[config.mk]
export PLATFORM = asap7
export DESIGN_NAME = spwm_gate_gen_flat
export DESIGN_NICKNAME = d
export VERILOG_FILES = /design/src/rtl/spwm_gate_gen_if.sv /design/src/rtl/spwm_gate_gen.sv /design/src/flat_wrapper.sv
export SDC_FILE = /design/constraint.sdc
export NUM_CORES = 1
export LEC_CHECK = 0
export BUFFER_PORTS_ARGS = -buffer_cell BUFx2_ASAP7_75t_R
export CELL_PAD_IN_SITES_DETAIL_PLACEMENT = 1
export CELL_PAD_IN_SITES_GLOBAL_PLACEMENT = 1
export CORE_ASPECT_RATIO = 1.1
export CORE_MARGIN = 1.5
export CORE_UTILIZATION = 46
export CORNER = BC
export DETAILED_ROUTE_END_ITERATION = 16
export GPL_ROUTABILITY_DRIVEN = 0
export GPL_TIMING_DRIVEN = 0
export PLACE_DENSITY_LB_ADDON = 0.3
export SLEW_MARGIN = 0
export SYNTH_ARGS = -nofsm -noshare
export SYNTH_HDL_FRONTEND = slang
export SYNTH_SLANG_ARGS = --single-unit
[constraint.sdc]
# times in ps, capacitances in fF
create_clock -name clk_in -period 280 [get_ports clk_in]
set_clock_uncertainty 10 [all_clocks]
set_input_delay 14 -clock clk_in [delete_from_list [all_inputs] [get_ports clk_in]]
set_output_delay 14 -clock clk_in [all_outputs]
set_load 2 [all_outputs]
[src/rtl/spwm_gate_gen_if.sv]
// Signal bundle between the sine LUT stage, the SPWM gate generator and the leg's gate pins.
interface spwm_gate_gen_if;
   logic        enable;
   logic [11:0] sine_in;
   logic [11:0] carrier;
   logic        sync;
   logic        gate_h;
   logic        gate_l;

   modport master (
      output enable, sine_in,
      input  carrier, sync, gate_h, gate_l
   );

   modport slave (
      input  enable, sine_in,
      output carrier, sync, gate_h, gate_l
   );
endinterface

[src/rtl/spwm_gate_gen.sv]
// Regular-sampled SPWM: triangle carrier vs valley-latched sine, complementary
// gate pair with dead time for one inverter leg.
module spwm_gate_gen #(
   parameter int CARRIER_MAX = 1639,
   parameter int DEAD_TIME   = 20
) (
   input  logic            clk_in,
   input  logic            rst_n,
   spwm_gate_gen_if.slave  bus
);

   localparam logic [11:0] CMAX    = 12'(CARRIER_MAX);
   localparam logic [7:0]  DT_LAST = 8'(DEAD_TIME - 1);

   typedef enum logic [1:0] {S_OFF, S_DT, S_HIGH, S_LOW} state_t;

   state_t      state, state_nx;
   logic [7:0]  dt_cnt, dt_cnt_nx;
   logic [11:0] car_q, ref_q;
   logic        up_q, raw_q, sync_q;

   always_ff @(posedge clk_in) begin
      if (!rst_n) begin
         car_q  <= '0;
         up_q   <= 1'b1;
         ref_q  <= '0;
         raw_q  <= 1'b0;
         sync_q <= 1'b0;
      end else begin
         // Turn around at both ends without repeating the end value.
         if (up_q) begin
            if (car_q == CMAX) begin
               car_q <= CMAX - 12'd1;
               up_q  <= 1'b0;
            end else begin
               car_q <= car_q + 12'd1;
            end
         end else begin
            if (car_q == 12'd0) begin
               car_q <= 12'd1;
               up_q  <= 1'b1;
            end else begin
               car_q <= car_q - 12'd1;
            end
         end

         if (car_q == 12'd0)
            ref_q <= (bus.sine_in > CMAX) ? CMAX : bus.sine_in;

         raw_q  <= (ref_q > car_q);
         // Only a descending 1 -> 0 step is a valley; the reset valley is not.
         sync_q <= !up_q && (car_q == 12'd1);
      end
   end

   always_ff @(posedge clk_in) begin
      if (!rst_n) begin
         state  <= S_OFF;
         dt_cnt <= '0;
      end else begin
         state  <= state_nx;
         dt_cnt <= dt_cnt_nx;
      end
   end

   always_comb begin
      state_nx  = state;
      dt_cnt_nx = dt_cnt;
      if (!bus.enable) begin
         state_nx  = S_OFF;
         dt_cnt_nx = '0;
      end else begin
         case (state)
            S_OFF: begin
               state_nx  = S_DT;
               dt_cnt_nx = '0;
            end
            S_DT: begin
               // Target follows raw_q at exit; raw toggles inside DT do not restart the count.
               if (dt_cnt == DT_LAST) begin
                  state_nx  = raw_q ? S_HIGH : S_LOW;
                  dt_cnt_nx = '0;
               end else begin
                  dt_cnt_nx = dt_cnt + 8'd1;
               end
            end
            S_HIGH: begin
               if (!raw_q) begin
                  state_nx  = S_DT;
                  dt_cnt_nx = '0;
               end
            end
            S_LOW: begin
               if (raw_q) begin
                  state_nx  = S_DT;
                  dt_cnt_nx = '0;
               end
            end
            default: begin
               state_nx  = S_OFF;
               dt_cnt_nx = '0;
            end
         endcase
      end
   end

   assign bus.carrier = car_q;
   assign bus.sync    = sync_q;
   assign bus.gate_h  = (state == S_HIGH);
   assign bus.gate_l  = (state == S_LOW);

endmodule
[src/flat_wrapper.sv]
// flat-port wrapper written by rule: the top's interface ports become plain ports
module spwm_gate_gen_flat 
#(
   parameter int CARRIER_MAX = 1639,
   parameter int DEAD_TIME   = 20
)
  (clk_in, rst_n, bus_enable, bus_sine_in, bus_carrier, bus_sync, bus_gate_h, bus_gate_l);
  spwm_gate_gen_if bus_i ();
  input  logic clk_in;
  input  logic rst_n;
  input wire logic [$bits(bus_i.enable)-1:0] bus_enable;
  input wire logic [$bits(bus_i.sine_in)-1:0] bus_sine_in;
  output wire logic [$bits(bus_i.carrier)-1:0] bus_carrier;
  output wire logic [$bits(bus_i.sync)-1:0] bus_sync;
  output wire logic [$bits(bus_i.gate_h)-1:0] bus_gate_h;
  output wire logic [$bits(bus_i.gate_l)-1:0] bus_gate_l;
  assign bus_i.enable = bus_enable;
  assign bus_i.sine_in = bus_sine_in;
  assign bus_carrier = bus_i.carrier;
  assign bus_sync = bus_i.sync;
  assign bus_gate_h = bus_i.gate_h;
  assign bus_gate_l = bus_i.gate_l;
  spwm_gate_gen #(.CARRIER_MAX(CARRIER_MAX), .DEAD_TIME(DEAD_TIME)) u_core (.clk_in(clk_in), .rst_n(rst_n), .bus(bus_i));
endmodule
## Word-level counts from Yosys, hierarchy flattened

Index checks and enable logic that the tools add are counted.

| storage, ports and cells | value |
|---|---|
| bits in registers | 37 |
| bits in latches | 0 |
| bits in writable memories | 0 |
| ROM bits | 0 |
| input bits | 15 |
| output and inout port bits | 15 |
| word-level logic and storage cells | 44 |
| memories kept | 0 |

| operators by class | value |
|---|---|
| $add $sub $neg | 3 |
| multipliers | 0 |
| div/mod/pow operators | 0 |
| magnitude comparators | 2 |
| eq/ne operators | 9 |
| shift-type cells | 0 |
| mux-type cells | 16 |
| bitwise operators | 0 |
| reduce and logical (&&, ||, !) cells | 7 |

Operators by type and width:

| kind | number |
|---|---|
| 2-to-1 mux 12 bit | 4 |
| one-hot mux 8 bit (4 select lines) | 1 |
| 2-to-1 mux 8 bit | 3 |
| adder 12 x 1 -> 12 bit, second input constant | 1 |
| equality test 12 x 1 -> 1 bit, second input constant | 1 |
| equality test 12 x 11 -> 1 bit, second input constant | 1 |
| greater-than comparator 12 x 11 -> 1 bit, second input constant | 1 |
| greater-than comparator 12 bit | 1 |
| zero test 12 bit | 1 |
| subtractor 12 x 1 -> 12 bit, second input constant | 1 |
| adder 8 x 1 -> 8 bit, second input constant | 1 |
| equality test 8 x 5 -> 1 bit, second input constant | 1 |
| one-hot mux 2 bit (4 select lines) | 1 |
| 2-to-1 mux 2 bit | 3 |
| equality test 2 bit, second input constant | 2 |
| 2-to-1 mux 1 bit | 4 |
| != test 2 x 1 -> 1 bit, second input constant | 2 |
| AND reduction 2 bit | 2 |
| AND reduction 3 bit | 1 |
| equality test 2 x 1 -> 1 bit, second input constant | 1 |
| zero test 2 bit | 1 |
| != test 2 bit, second input constant | 1 |
| logical AND 1 bit | 1 |
| zero test 1 bit | 1 |

## Longest topological paths before layout

Gate-level depths: netlist of the first run.

| logic depth | value |
|---|---|
| depth after elaboration | 3 |
| mapped depth | 7 |
| mapped depth without buffers | 5 |

## Worst setup path after synthesis of the first run

OpenSTA, ideal clock, no wires.

| path | value |
|---|---|
| kind | reg-to-reg |
| start | register u_core.car_q[4] (netlist: u_core.bus.carrier[4]) |
| end | register u_core.car_q[10] (netlist: u_core.bus.carrier[10]) |
| library setup time | 15.0 ps |
| arrival | 180.5 ps |
| required time | 255.0 ps |
| path slack | 74.5 ps |
| cell stages (with the launch flop) | 8 |
| path buffers | 2 |
| clock period less this slack | 205.5 ps |
| cell sequence | DFFHQNx1 > BUFx6f > OR5x1 > BUFx3 > OR5x1 > XNOR2x1 > AO221x1 > AND2x2 |

| between the ends | value |
|---|---|
| word-level cells in the longest chain between the ends | 3 |
| elaborated cells between the ends (all ways) | 7 |
| those cells by class | 2 x add/sub; 1 x eq/ne; 3 x mux; 1 x reduce/logical |

RTL lines:

| what | RTL line | source |
|---|---|---|
| start: declaration | spwm_gate_gen.sv:19 | `logic [11:0] car_q, ref_q;` |
| start signal: assignment | spwm_gate_gen.sv:33 | `car_q <= CMAX - 12'd1;` |
| start signal: assignment | spwm_gate_gen.sv:36 | `car_q <= car_q + 12'd1;` |
| start signal: assignment | spwm_gate_gen.sv:43 | `car_q <= car_q - 12'd1;` |
| subtractor 12 x 1 -> 12 bit, or another cell as far along | spwm_gate_gen.sv:43 |  |
| 2-to-1 mux 12 bit, on equally long branches | spwm_gate_gen.sv:39, spwm_gate_gen.sv:32 |  |
| 2-to-1 mux 12 bit * | spwm_gate_gen.sv:31 | `if (up_q) begin` |

Every way passes the cells marked *; elsewhere a longest branch is shown, timed or not.
A chain may end at the register's enable or synchronous reset.

## Final worst setup path of the first run

| path | value |
|---|---|
| start | register u_core.car_q[3] (netlist: u_core.bus.carrier[3]) |
| end | register u_core.car_q[9] (netlist: u_core.bus.carrier[9]) |

The elaborated chain is that of the path after synthesis.

==> impl_metrics.csv, run 1 <==
group,metric,value,unit
critical_path,cp_max_fo,10,
floorplanning,die_area,136,µm²
sta,fin_crit,214,ps
job,max_cap_violations,0,
route,first_iter_violations,53,
synthesis,ys.flop_type,"DFFHQNx1",
clocking,insertion_delay,39,ps
route,wl_per_cell,1.98,µm
clocking,cts_max_level,2,
route,wl,803,µm
cells_and_area,final_layout_size_suffix_gt1_share,44.8,%
critical_path,arrival,235,ps
route,ant_nets,0,
synthesis,postSynthAreaPerCell,0.122,µm²
route,firstDrtPassIters,2,
grt,grt.overflow.total,0,
power,power.leakage,26.9,nW
sta,max_freq,4680,MHz
power,switchingPower,127,µW
floorplanning,core-area,73.1,µm²
synthesis,yosys_register_bits,36,
floorplanning,num_rows,33,
power,vdd_drop_max,2.64,mV
synthesis,synth_nets,299,
floorplanning,initial_utilization,47.3,%
sta,final_hold_viol_count,0,
power,swShare,29.2,%
synthesis,synth_cells,284,
sta,post-route-period-util,76.3,%
critical_path,end_kind,"flop",
cells_and_area,final_util,55.6,%
route,viasPerCell,6.76,
sta,tightest_slew,47.3,ps
cells_and_area,n_antenna_cell,0,
synthesis,yosysSeqAreaShare,30.3,%
sta,rsz0062_at_grt,"false",
clocking,clk_path_buf_depth,2,
grt,grt_usage,7.32,%
power,pwr-share-comb,25.8,%
grt,grt_pass1_wl,1290,µm
clocking,clock_sinks,36,
synthesis,yosysWarnings,1,
floorplanning,die_h,12.1,µm
power,sequentialPowerShare,49.6,%
placement,io_buffers,28,
route,drc_errors,0,
clocking,postCtsSetupBuffers,0,
grt,grt_max_degree,11,
clocking,cts-root-buf,"BUFx2",
clocking,path_clk_slew,25,ps
power,clock_power_share,24.6,%
critical_path,worst_ep_required_time,301,ps
sta,max-slew-margin-rel,85.2,%
critical_path,criticalPathCategory,"reg -> reg",
route,vias,2738,
clocking,cts_made_buffers,5,
critical_path,startpoint_type,"flop",
synthesis,async_reset_ff_share,0,%
sta,slew_violations,0,
sta,setup_viol,0,
power,internal-power,307,µW
grt,grt_pass1_vias,2722,
min_path,hold_class,"in -> reg",
floorplanning,die_x,11.3,µm
placement,dp_hpwl,590,µm
floorplanning,pin_count,30,
clocking,post_cts_resized,0,
status,status,"complete, no violations",
synthesis,synth_cell_types,37,
synthesis,synth_area,34.6,µm²
cells_and_area,nets,354,
clocking,cts_tree,"done",
clocking,cts_hold_buf,19,
power,power_density,10700,nW/µm²
cells_and_area,syn_to_final_growth,17.4,%
sta,timing.setup.tns,0,ps
[worst max-delay path: stages, from the launching register on]
cell and delay, ps:
DFFHQNx1 40, BUFx2 26, AND4x1 18, BUFx2 21, NAND2x1 28, OR3x1 25
AND4x1 24, AO21x2 12
[through the flow]
| step | cells | hold slack (ps) | setup slack [ps] | cell area, µm² | power, mW |
|---|---|---|---|---|---|
| 6_report | 405 | 2.41 | 66.3 | 40.6 | 0.433 |
| 5_1_grt | 405 | 0.630 | 60.6 | 40.6 | 0.444 |
| 4_1_cts | 404 | 0.189 | 66.9 | 40.6 | 0.432 |
| 3_5_place_dp | 378 | 22.4 | 62.0 | 38.6 | 0.327 |
| 3_3_place_gp | 378 | 22.2 | 63.8 | 38.6 | 0.326 |
| 2_1_floorplan | 284 | 9.57 | 74.5 | 34.6 | 0.311 |
[layout by cell type (no fill, tap or decap), drive strengths merged]
cell type	count
BUF	75
DFFHQN	36
INV	33
AND2	20
AO21	20
NAND2	17
OA211	16
NOR2	13
XNOR2	13
OR3	11
AND3	10
AND4	10
OA21	9
OR2	9
AO22	8
AOI21	5
XOR2	5
OR5	5
AND5	4
OAI21	4
OR4	3
OAI22	2
AO32	2
NAND3	2
AOI211	2
AOI22	1
AO222	1
OA221	1
NOR3	1
AO221	1
[cell type report]
type / instances / area (µm²)
inverters: 33 / 1.46
fillers: 576 / 32.5
clock buffers: 7 / 0.598
plain buffers: 20 / 1.66
repair buffers: 48 / 3.50
well taps: 66 / 1.92
flip-flops and latches: 36 / 10.5
multi-input cells: 195 / 21.0
[final timing paths]
check,to,from,slack [ps],depth (start not counted)
setup / recovery,u_core.bus.carrier[9],u_core.bus.carrier[3],66,7
hold / removal,u_core.ref_q[8],bus_sine_in[8],2,4
setup reg to reg,u_core.bus.carrier[9],u_core.bus.carrier[3],66,7
hold reg to reg,u_core.state[0],u_core.raw_q,34,2
[sequential cells by signal, summed over array words and instances, names as in the netlist]
signal	count
u_core.raw_q	1
u_core.up_q	1
u_core.bus.carrier	12
u_core.bus.sync	1
u_core.dt_cnt	8
u_core.state	2
u_core.ref_q	11
[power groups by stage]
| stage | combinational [mW] | sequential (mW) | clock [mW] |
|---|---|---|---|
| after floorplan | 0.0893 | 0.222 | 0 |
| after global placement | 0.104 | 0.223 | 0 |
| after detailed placement | 0.105 | 0.223 | 0 |
| after CTS | 0.111 | 0.215 | 0.106 |
| after global routing | 0.116 | 0.216 | 0.111 |
| final | 0.112 | 0.215 | 0.106 |
[cell usage after synthesis (2+ instances only)]
master    number  area, µm²
BUFx3          4      0.350
AO22x1         8       1.05
AND4x1         9      0.919
OR3x1         11      0.962
XNOR2x2       12       1.92
NAND3x1        2      0.321
AND3x1        10      0.875
NAND2x1       17       1.49
DFFHQNx1      36       10.5
INVx1         32       1.40
OR4x1          2      0.204
XOR2x2         5      0.802
OAI21x1        4      0.467
AOI21x1        5      0.583
OAI22x1        2      0.292
AND2x2        20       1.75
AO32x1         2      0.233
AOI211x1       2      0.350
OR2x2          9      0.787
AND5x1         4      0.467
AO21x1        19       1.66
BUFx6f         2      0.292
OA21x2         9      0.919
OR5x1          5      0.583
BUFx2         14       1.02
OA211x2       16       1.87
NOR2x1        13       1.14
[per-layer routing]
metal | track usage [%] | wire [µm]
M7 | 0 | 0
M6 | 0 | 0
M5 | 1.76 | 15
M4 | 2.51 | 61
M3 | 16.5 | 430
M2 | 14.4 | 294
[cells by family (layout without fill, tap and decap cells)]
kind of cell | count (synthesis) | after routing | synth area share (%)
compound gates | 72 | 72 | 23.7
xor+xnor | 18 | 18 | 8.38
buf+inv | 53 | 108 | 9.01
flops | 36 | 36 | 30.3
simple gates | 105 | 105 | 28.5
No activity file was read; power rests on OpenSTA's default activity.
==> run 2, diff against run 1 <==
--- a/config.mk
+++ b/config.mk
@@ -10,7 +10,7 @@
 export CELL_PAD_IN_SITES_GLOBAL_PLACEMENT = 1
 export CORE_ASPECT_RATIO = 1.1
 export CORE_MARGIN = 1.5
-export CORE_UTILIZATION = 46
+export CORE_UTILIZATION = 42
 export CORNER = BC
 export DETAILED_ROUTE_END_ITERATION = 16
 export GPL_ROUTABILITY_DRIVEN = 0
==> constraint.sdc (replaced) <==
# times in ps, capacitances in fF
create_clock -name clk_in -period 190 [get_ports clk_in]
set_clock_uncertainty 10 [all_clocks]
set_input_delay 9.5 -clock clk_in [delete_from_list [all_inputs] [get_ports clk_in]]
set_output_delay 9.5 -clock clk_in [all_outputs]
set_load 2 [all_outputs]
==> impl_metrics.csv, run 2 (synthesis results as in run 1) <==
group,metric,value,unit
power,switchingPower,210,µW
grt,grt_pass1_vias,2785,
grt,grt_usage,7.37,%
clocking,insertion_delay,41,ps
power,power_density,17500,nW/µm²
grt,grt_pass1_wl,1370,µm
floorplanning,num_rows,34,
sta,slew_violations,0,
cells_and_area,nets,374,
cells_and_area,most-common-layout-cells,"BUFx2, DFFHQNx1, INVx1",
critical_path,reg2reg_to,"u_core.bus.carrier[8]",
critical_path,startpoint_type,"flop",
critical_path,max_stage_delay,46,ps
power,vdd_drop_max,6.08,mV
clocking,clock_sinks,36,
cells_and_area,syn_to_final_growth,26.0,%
sta,rsz0062_at_grt,"true",
sta,max_freq,5180,MHz
critical_path,end_kind,"flop",
sta,layout_setup_ws,-3.09,ps
sta,final_hold_viol_count,0,
route,firstDrtPassIters,4,
critical_path,arrival,224,ps
route,wl_per_cell,2.00,µm
power,swShare,27.4,%
critical_path,criticalPathCategory,"reg -> reg",
placement,io_buffers,28,
sta,post-route-period-util,102,%
route,drc_errors,0,
power,pwr-share-comb,25.2,%
route,first_iter_violations,48,
power,power.leakage,30.4,nW
sta,timing.setup.tns,-6.26,ps
grt,grt.overflow.total,0,
cells_and_area,n_antenna_cell,0,
min_path,worst_hold_path.num_cells,4,
floorplanning,initial_utilization,43.7,%
route,wl_m3,455,µm
critical_path,worst_ep_required_time,221,ps
clocking,path_clk_slew,31,ps
power,internal-power,555,µW
floorplanning,die_h,12.5,µm
critical_path,r2r-start,"u_core.bus.carrier[0]",
clocking,cts-root-buf,"BUFx2",
critical_path,cpMaxStageDelayCell,"OR5x1",
critical_path,cp_max_fo,5,
route,vias,2842,
clocking,clk_path_buf_depth,2,
cells_and_area,largest_reg_flops,12,
cells_and_area,final_util,55.0,%
clocking,cts_made_buffers,5,
critical_path,worstRegToRegCells,5,
placement,dp_hpwl,582,µm
floorplanning,die_x,11.7,µm
clocking,cts_max_level,2,
floorplanning,die_area,146,µm²
power,clock_power_share,33.4,%
power,sequentialPowerShare,41.4,%
route,ant_nets,0,
sta,max-slew-margin-rel,86.7,%
min_path,hp-start,"bus_sine_in[5]",
clocking,cts_tree,"done",
route,wl_m2,331,µm
route,wl,856,µm
floorplanning,pin_count,30,
min_path,hold_class,"in -> reg",
route,viasPerCell,6.64,
cells_and_area,layout_commonest_cell,"BUFx2",
status,violations,"setup timing",
route,wl_m4,53,µm
sta,setup_viol,3,
critical_path,crit_chain,"OR5x1 > OR4x1 > OA211x2 > AO21x1 > OA21x2",
sta,whs,0.836,ps
job,max_cap_violations,0,
grt,grt_max_degree,13,
status,status,"finished with violations",
min_path,min_to,"u_core.ref_q[5]",
cells_and_area,final_layout_size_suffix_gt1_share,49.4,%
critical_path,r2r_setup_slack,-3,ps
placement,post-place-ws,-14.8,ps
floorplanning,core-area,79.3,µm²
sta,fin_crit,193,ps
sta,tightest_slew,42.6,ps
## run 2: cell types whose count changed in the layout (fill, tap and decap cells not counted), sizes merged
cell,previous run,this run
BUF,75,95
INV,33,34
## run 2: area by class of cell
cell class / instances / area (µm²)
Fill cell: 599 / 35.7
Multi-Input combinational cell: 195 / 21.2
Sequential cell: 36 / 10.5
Timing Repair Buffer: 70 / 5.44
Tap cell: 68 / 1.98
Buffer: 18 / 1.90
Inverter: 33 / 1.49
Clock buffer: 7 / 1.04
Clock inverter: 1 / 0.0729
## run 2: metal layers
metal  GRT usage [%]  vias to the layer above  share of wire [%]
M1                 -                     1134                  -
M3              16.5                       96                 53
M4              2.78                       16                6.2
M2              14.8                     1596                 39
M5              1.41                        0                1.8
M6                 0                        0                  0
M7                 0                        -                  0
## run 2: worst max-delay path by stage
stage                           from                endpoint  slack (ps)  depth (start not counted)
4_1_cts        u_core.bus.carrier[0]            u_core.raw_q          -4                          6
6_report       u_core.bus.carrier[0]   u_core.bus.carrier[8]          -3                          5
5_1_grt        u_core.bus.carrier[0]  u_core.bus.carrier[10]          -7                          5
3_5_place_dp   u_core.bus.carrier[4]   u_core.bus.carrier[8]         -15                          7
2_1_floorplan  u_core.bus.carrier[4]   u_core.bus.carrier[8]          -9                          7
3_3_place_gp   u_core.bus.carrier[4]   u_core.bus.carrier[8]         -14                          7
## run 2: per-stage QoR
step	instances	power (mW)	area (µm²)
4_1_cts	426	0.757	43.2
6_report	428	0.765	43.6
3_5_place_dp	380	0.487	38.9
3_3_place_gp	380	0.486	38.9
2_1_floorplan	284	0.462	34.9
5_1_grt	428	0.780	43.6
## run 2: what timing repair did
item / in CTS / in global routing
pin swaps: 15 / 8
endpoints found under the setup margin: 17 / 19
cloned: 1 / 0
setup buffers: 7 / 4
hold endpoints to repair: 24 / 0
resized for setup: 6 / 12
hold buffers: 30 / 0
## run 2: worst max-delay path: cells and delay by family (launching register included)
| family | cells | cell delay (ps) |
|---|---|---|
| and+or+nand+nor | 2 | 77 |
| AOI/OAI and AO/OA | 3 | 59 |
| DFF | 1 | 45 |
## run 2: power groups by stage
stage / clock [mW] / combinational (mW) / sequential [mW]
2_1_floorplan: 0 / 0.135 / 0.327
3_3_place_gp: 0 / 0.158 / 0.328
3_5_place_dp: 0 / 0.159 / 0.328
4_1_cts: 0.256 / 0.184 / 0.317
5_1_grt: 0.263 / 0.199 / 0.318
6_report: 0.256 / 0.193 / 0.317
